$ cat src/rtl/bus_driver_arbiter.sv
// bus_driver_arbiter: round-robin owner of four tri-state bus drivers with turnaround gap and hold limit
module bus_driver_arbiter #(
    parameter int unsigned TURN_CYCLES = 1,
    parameter int unsigned MAX_HOLD    = 0
) (
    input  logic       clk,
    input  logic       reset,
    input  logic [3:0] req,
    output logic [3:0] grant,
    output logic [3:0] oen,
    output logic       busy,
    output logic       timeout
);
    typedef enum logic [1:0] {IDLE, OWN, TURN} state_t;
    state_t     state_q, state_d;
    logic [3:0] grant_q, grant_d;
    logic [1:0] last_q, last_d;
    logic [1:0] owner_q, owner_d;
    logic [1:0] pick, idx;
    logic [7:0] hold_q, hold_d;
    logic [3:0] turn_q, turn_d;
    logic       timeout_q, timeout_d;
    logic       own_req, hold_full, rel_drop, rel_to;
    assign own_req   = req[owner_q];
    assign hold_full = (MAX_HOLD != 0) && (hold_q == 8'(MAX_HOLD));
    assign rel_drop  = (state_q == OWN) && !own_req;
    assign rel_to    = (state_q == OWN) && own_req && hold_full;
    // rotating priority search from last+1; nearer hits overwrite farther ones, last itself ranks lowest
    always_comb begin
        pick = last_q;
        idx  = '0;
        for (int k = 4; k >= 1; k--) begin
            idx = last_q + 2'(k);
            if (req[idx]) pick = idx;
        end
    end
    // state register and registered outputs; reset drops the driver enables without waiting for a clock
    always_ff @(posedge clk or posedge reset) begin
        if (reset) begin
            state_q   <= IDLE;
            grant_q   <= 4'b0000;
            last_q    <= 2'd3;
            owner_q   <= 2'd0;
            hold_q    <= 8'd0;
            turn_q    <= 4'd0;
            timeout_q <= 1'b0;
        end else begin
            state_q   <= state_d;
            grant_q   <= grant_d;
            last_q    <= last_d;
            owner_q   <= owner_d;
            hold_q    <= hold_d;
            turn_q    <= turn_d;
            timeout_q <= timeout_d;
        end
    end
    // next state: a req drop wins over the hold limit, both lead through the turnaround
    always_comb begin
        state_d = state_q;
        case (state_q)
            IDLE:    state_d = |req ? OWN : IDLE;
            OWN:     state_d = (rel_drop || rel_to) ? TURN : OWN;
            TURN:    state_d = (turn_q <= 4'd1) ? IDLE : TURN;
            default: state_d = IDLE;
        endcase
    end
    // next values of grant, pointers, counters and the timeout pulse
    always_comb begin
        grant_d   = (state_d != OWN) ? 4'b0000 : (state_q == IDLE) ? (4'b0001 << pick) : grant_q;
        owner_d   = (state_q == IDLE) ? pick : owner_q;
        last_d    = (rel_drop || rel_to) ? owner_q : last_q;
        hold_d    = (state_d != OWN) ? 8'd0 : (state_q == IDLE) ? 8'd1 : (hold_q == 8'hff) ? hold_q : hold_q + 8'd1;
        turn_d    = (rel_drop || rel_to) ? 4'(TURN_CYCLES) : (state_q == TURN) ? turn_q - 4'd1 : 4'd0;
        timeout_d = rel_to;
    end
    assign grant   = grant_q;
    assign oen     = ~grant_q;
    assign busy    = state_q != IDLE;
    assign timeout = timeout_q;
endmodule

$ cat config.mk
export PLATFORM = asap7
export DESIGN_NAME = bus_driver_arbiter
export DESIGN_NICKNAME = d
export VERILOG_FILES = /design/src/rtl/bus_driver_arbiter.sv
export SDC_FILE = /design/constraint.sdc
export NUM_CORES = 1
export LEC_CHECK = 0
export ABC_AREA = 1
export BUFFER_PORTS_ARGS = -buffer_cell BUFx2_ASAP7_75t_R
export CAP_MARGIN = 20
export CORE_ASPECT_RATIO = 1.2
export CORE_UTILIZATION = 30
export CORNER = TC
export DETAILED_ROUTE_END_ITERATION = 12
export PLACE_DENSITY_LB_ADDON = 0.05
export SLEW_MARGIN = 30
export SYNTH_ARGS = -nofsm -noshare
export SYNTH_HDL_FRONTEND = slang
export SYNTH_SLANG_ARGS = --single-unit
$ cat constraint.sdc
# times in ps, capacitances in fF
create_clock -name clk -period 395 [get_ports clk]
set_input_delay 59.25 -clock clk [delete_from_list [all_inputs] [get_ports clk]]
set_output_delay 59.25 -clock clk [all_outputs]
set_load 5 [all_outputs]
==> impl_metrics.tcl, run 1 <==
set metrics [dict create \
    cts_setup_buffers 0 \
    worstPathArrival_ps 298 \
    slew_headroom 0.608 \
    wl_per_cell_um 1.23 \
    grt_max_degree 15 \
    worst_slew_pin_slew_ps 125 \
    root_buffer "BUFx2" \
    cp-start-kind "flip-flop" \
    critical_path.max_stage_delay_ps 95 \
    multiInputGateArea_sq_um 7.98 \
    yosysWarnings 1 \
    cts.sinks 14 \
    syn-cell-area_sq_um 14.7 \
    die_area_sq_um 81.3 \
    nets 149 \
    grt_remaining_overflow 0 \
    drt-m2-wl_um 94 \
    clkTransAtPathRegs_ps 26 \
    hold_slack_ps 41.0 \
    grt_usage 0.0423 \
    crit_top_cell "NAND2x1" \
    drt_iter0_drc 10 \
    path_buf_inv 0 \
    yosysSeqAreaShare 0.360 \
    syn_inst 114 \
    fillers 260 \
    dr.pass1.iters 2 \
    irDropWorstVdd_v 0.00219 \
    powerDensity_mw_per_mm2 19600 \
    finalPower_uw 351 \
    m3WireLength_um 126 \
    status "finished clean" \
    area_growth_pct 21.7 \
    hpwl_um 215 \
    antenna_left 0 \
    ctsHoldBuffers 0 \
    setup-violations-final 0 \
    gp_congestion 0.518 \
    ys_types 26 \
    cp-end-kind "flip-flop" \
    final_layout_size_suffix_gt1_frac 0.282 \
    synth-seq-cells 14 \
    grt_pass1_wl_um 418 \
    layout_commonest_cell "INVx1" \
    period_share 0.688 \
    slew_viol_final 0 \
    maxCapViolCount 0 \
    die_height_um 9.68 \
    hold_viol_final 0 \
    grt_pass1_vias 935 \
    slowest_stage "DFFASRHQNx1" \
    finalWirelength_um 244 \
    path_cells "XOR2x1, OAI21x1, NAND2x2, AOI21x1, NAND2x1, NAND2x1, AO21x2" \
    core_area_sq_um 48.2 \
    top_layer_used "M5" \
    final_cell_mix "INVx1, BUFx2, OAI21x1, DFFASRHQNx1, TIEHIx1" \
    final-seq-area_sq_um 5.31 \
    cts_resized 0 \
    fmax_mhz 3680 \
    fin_crit_ps 272 \
    io_pins 16 \
    cp.required_ps 421 \
    drc 0 \
    clockBufferDepth 2 \
    hp-class "input port to async pin" \
    rsz0062_at_grt "false" \
    crit_fanout 6 \
    path_class "flip-flop to flip-flop" \
    tns_ps 0 \
    crit_family "flip-flops" \
    insertion_delay_ps 42 \
    die_width_um 8.40 \
    fin_skew_ps 3.07 \
    start_util 0.306 \
    via_per_inst 4.73 \
    m4WireLength_um 11 \
    h-tree-depth 1 \
    num_rows 28 \
    numCtsBuffers 3 \
    vias 936 \
    n_antenna_cell 0 \
    port_buffers 14 \
    syn_avg_cell_area_sq_um 0.129 \
    cts_tree "done" \
    leakagePower_nw 11.1 \
]
-- sequential cells by signal, summed over array words and instances, names as in the netlist --
signal   count
owner_q      2
last_q       2
grant        4
turn_q       4
state_q      2
-- per-layer routing --
| metal | up-vias | global-route usage |
|---|---|---|
| M1 | 392 | - |
| M2 | 503 | 0.0835 |
| M3 | 28 | 0.0885 |
| M4 | 13 | 0.0109 |
| M5 | 0 | 0.0235 |
| M6 | 0 | 0 |
| M7 | - | 0 |
-- where the power goes --
group          switching (mW)  total (mW)  leakage (nW)  internal (mW)
combinational           0.148       0.243          8.36         0.0947
clock                  0.0135      0.0297         0.443         0.0162
sequential             0.0187      0.0787          2.26         0.0600
-- area by class of cell --
cell class,instances,area share
Multi-Input combinational cell,75,0.445
Sequential cell,14,0.296
Tap cell,56,0.0911
Timing Repair Buffer,15,0.0618
Inverter,19,0.0480
Tie cell,15,0.0366
Clock buffer,4,0.0220
-- synth_stat cells --
cell | instances | share of area
INVx1 | 18 | 0.053
OAI21x1 | 16 | 0.13
DFFASRHQNx1 | 14 | 0.36
NAND2x1 | 12 | 0.071
NOR2x1 | 11 | 0.065
AND2x2 | 9 | 0.053
AOI21x1 | 6 | 0.047
BUFx6f | 3 | 0.030
NAND2x2 | 3 | 0.030
OA21x2 | 3 | 0.021
AND2x4 | 2 | 0.020
AND3x1 | 2 | 0.012
AO21x1 | 2 | 0.012
AND4x1 | 1 | 0.0069
AO21x2 | 1 | 0.0069
AOI211x1 | 1 | 0.012
BUFx2 | 1 | 0.0049
INVx3 | 1 | 0.0049
NAND3x1 | 1 | 0.011
OR2x2 | 1 | 0.0059
OR3x1 | 1 | 0.0059
TIEHIx1 | 1 | 0.0030
TIELOx1 | 1 | 0.0030
XNOR2x1 | 1 | 0.012
XNOR2x2 | 1 | 0.011
XOR2x1 | 1 | 0.012
-- stage by stage --
step / area, sq um / cells / worst slack (ps) / util
2_1_floorplan: 15.3 / 127 / 146 / -
3_3_place_gp: 17.5 / 194 / 121 / 0.364
3_5_place_dp: 17.5 / 194 / 119 / 0.364
4_1_cts: 17.9 / 198 / 119 / 0.372
5_1_grt: 17.9 / 198 / 111 / 0.372
6_report: 17.9 / 198 / 123 / 0.372
-- path summary, 6_finish.rpt --
check	to	slack [ps]	start	cells after the start
worst max-delay path	owner_q[0]	123	last_q[1]	7
worst min-delay path	turn_q[3]	41	reset	2
worst max register to register	owner_q[0]	123	last_q[1]	7
worst min register to register	owner_q[1]	76	state_q[1]	2
max in group asynchronous	last_q[0]	294	reset	2
min in group clk	owner_q[1]	76	state_q[1]	2
-- cell families after synthesis --
logic type,synth area share
buffers and inverters,0.0930
xor gates and xnor gates,0.0346
AOI/OAI and AO/OA,0.226
DFF,0.360
and+or+nand+nor,0.281
other,0.00593
Note: power is estimated with default switching activity, not from simulation.
==> inputs of run 2 (changes only) <==
==> constraint.sdc (replaced) <==
# times in ps, capacitances in fF
create_clock -name clk -period 240 [get_ports clk]
set_input_delay 36 -clock clk [delete_from_list [all_inputs] [get_ports clk]]
set_output_delay 36 -clock clk [all_outputs]
set_load 5 [all_outputs]
==> run 2 against run 1 <==
Compared with the run above:
- clock skew down 0.42 ps
- first-iteration DRC count up 40%
- worst setup slack worse by 140 ps
- flip-flop and latch count unchanged
- sequential power up 61%
- the flow now finishes with violations (setup timing)
- die area unchanged
- non-clock buffer count up 17
- highest routed layer unchanged
- critical path type unchanged
- critical endpoint is now grant[1]
- largest cell class unchanged
- sequential share of layout area down 2.2 points
- total power up 83%
- clock power up 12%
- combinational power up 98%
==> impl_metrics.tcl, run 2 (synthesized netlist as in run 1, its figures left out) <==
set metrics [dict create \
    status "finished, violations left" \
    violations "setup timing" \
    worstPathArrival_ps 286 \
    worst_slew_pin_slew_ps 70.6 \
    antenna_left 0 \
    start_util 0.306 \
    area_growth_pct 31.6 \
    layout_commonest_cell "BUFx3" \
    r2r-start "last_q[1]" \
    core_area_sq_um 48.2 \
    period_share 1.09 \
    finalWirelength_um 261 \
    maxCapViolCount 0 \
    fin_ws_ps -20.5 \
    cp-end-kind "flip-flop" \
    grt_usage 0.0448 \
    timing.critical_path.from "last_q[1]" \
    fmax_mhz 3840 \
    grt_remaining_overflow 0 \
    leakagePower_nw 13.0 \
    drt_iter0_drc 14 \
    wl_per_cell_um 1.22 \
    hp-class "input port to async pin" \
    clkTransAtPathRegs_ps 23 \
    die_width_um 8.40 \
    h-tree-depth 1 \
    insertion_delay_ps 41 \
    final_util 0.403 \
    cts.sinks 14 \
    ctsHoldBuffers 0 \
    grt_pass1_vias 989 \
    num_rows 28 \
    nets 166 \
    rsz0062_at_grt "true" \
    fillers 277 \
    final_cell_mix "BUFx3, INVx1, OAI21x1, BUFx2" \
    die_height_um 9.68 \
    via_per_inst 4.78 \
    clockBufferDepth 2 \
    crit_fanout 6 \
    irDropWorstVdd_v 0.00426 \
    finalPower_uw 642 \
    setup-violations-final 6 \
    cts_tree "done" \
    dr.pass1.iters 2 \
    slew_headroom 0.779 \
    die_area_sq_um 81.3 \
    cp-start-kind "flip-flop" \
    port_buffers 14 \
    hpwl_um 224 \
    grt_max_degree 15 \
    n_antenna_cell 0 \
    drc 0 \
    fin_skew_ps 2.65 \
    powerDensity_mw_per_mm2 33100 \
    io_pins 16 \
    grt_pass1_wl_um 444 \
    hold_slack_ps 11.7 \
    root_buffer "BUFx2" \
    hold_viol_final 0 \
    numCtsBuffers 3 \
    final_layout_size_suffix_gt1_frac 0.367 \
    fin_crit_ps 260 \
    vias 1022 \
    path_class "flip-flop to flip-flop" \
    cp.required_ps 266 \
    slew_viol_final 0 \
    gp_congestion 0.507 \
]
run 2: cell types whose count changed in the layout (fill, tap and decap cells not counted), sizes merged:
cell	delta
BUF	+16
run 2: stage by stage:
stage / setup TNS, ps / std cells / setup slack [ps] / cell area, sq um
after floorplan: -31.2 / 127 / -8.24 / 15.3
after global placement: -112 / 208 / -23.5 / 18.8
after detailed placement: -121 / 208 / -25.2 / 18.8
after CTS: -112 / 212 / -21.2 / 19.1
after global routing: -169 / 214 / -31.1 / 19.4
final: -106 / 214 / -20.5 / 19.4
run 2: final timing paths:
check / to / slack (ps) / cells after the start
hold reg to reg: grant[0] / 77 / 3
setup / recovery: grant[1] / -20 / 8
max in group asynchronous: last_q[1] / 190 / 3
min in group clk: state_q[0] / 55 / 4
hold / removal: grant[0] / 12 / 3
setup reg to reg: grant[1] / -20 / 8
run 2: timing repair:
action	in CTS	in global routing
endpoints found under the setup margin	6	8
setup buffers	1	2
resized for setup	1	2
pin swaps	8	3
run 2: final cells by class:
type | count | area [sq um] | share of cell area
tie | 15 | 0.656 | 0.0338
clock buffer | 3 | 0.219 | 0.0113
inverter | 19 | 0.875 | 0.0451
multi-input combinational | 75 | 8.03 | 0.414
timing repair buffer | 32 | 2.67 | 0.138
tap | 56 | 1.63 | 0.0842
sequential | 14 | 5.31 | 0.274
run 2: power breakdown:
group / leakage [nW] / switching, mW / internal, mW
logic: 10.6 / 0.265 / 0.217
clock network: 0.205 / 0.0202 / 0.0130
registers: 2.26 / 0.0278 / 0.0988
total: 13.0 / 0.313 / 0.329
run 2: worst max-delay path: stages (launching register included):
cell and delay (ps):
DFFASRHQNx1 89, AOI21x1 25, NAND2x1 19, NAND2x2 21
INVx3 12, AOI21x1 21, AND2x2 25, OAI21x1 15
OAI21x1 18
run 2: metal layers:
layer  vias up  track usage  wire length, um
M3          29       0.0954              140
M6           0            0                0
M4          14      0.00834               10
M7           -            0                0
M2         554       0.0907               98
M5           0       0.0235               12
M1         425            -                -
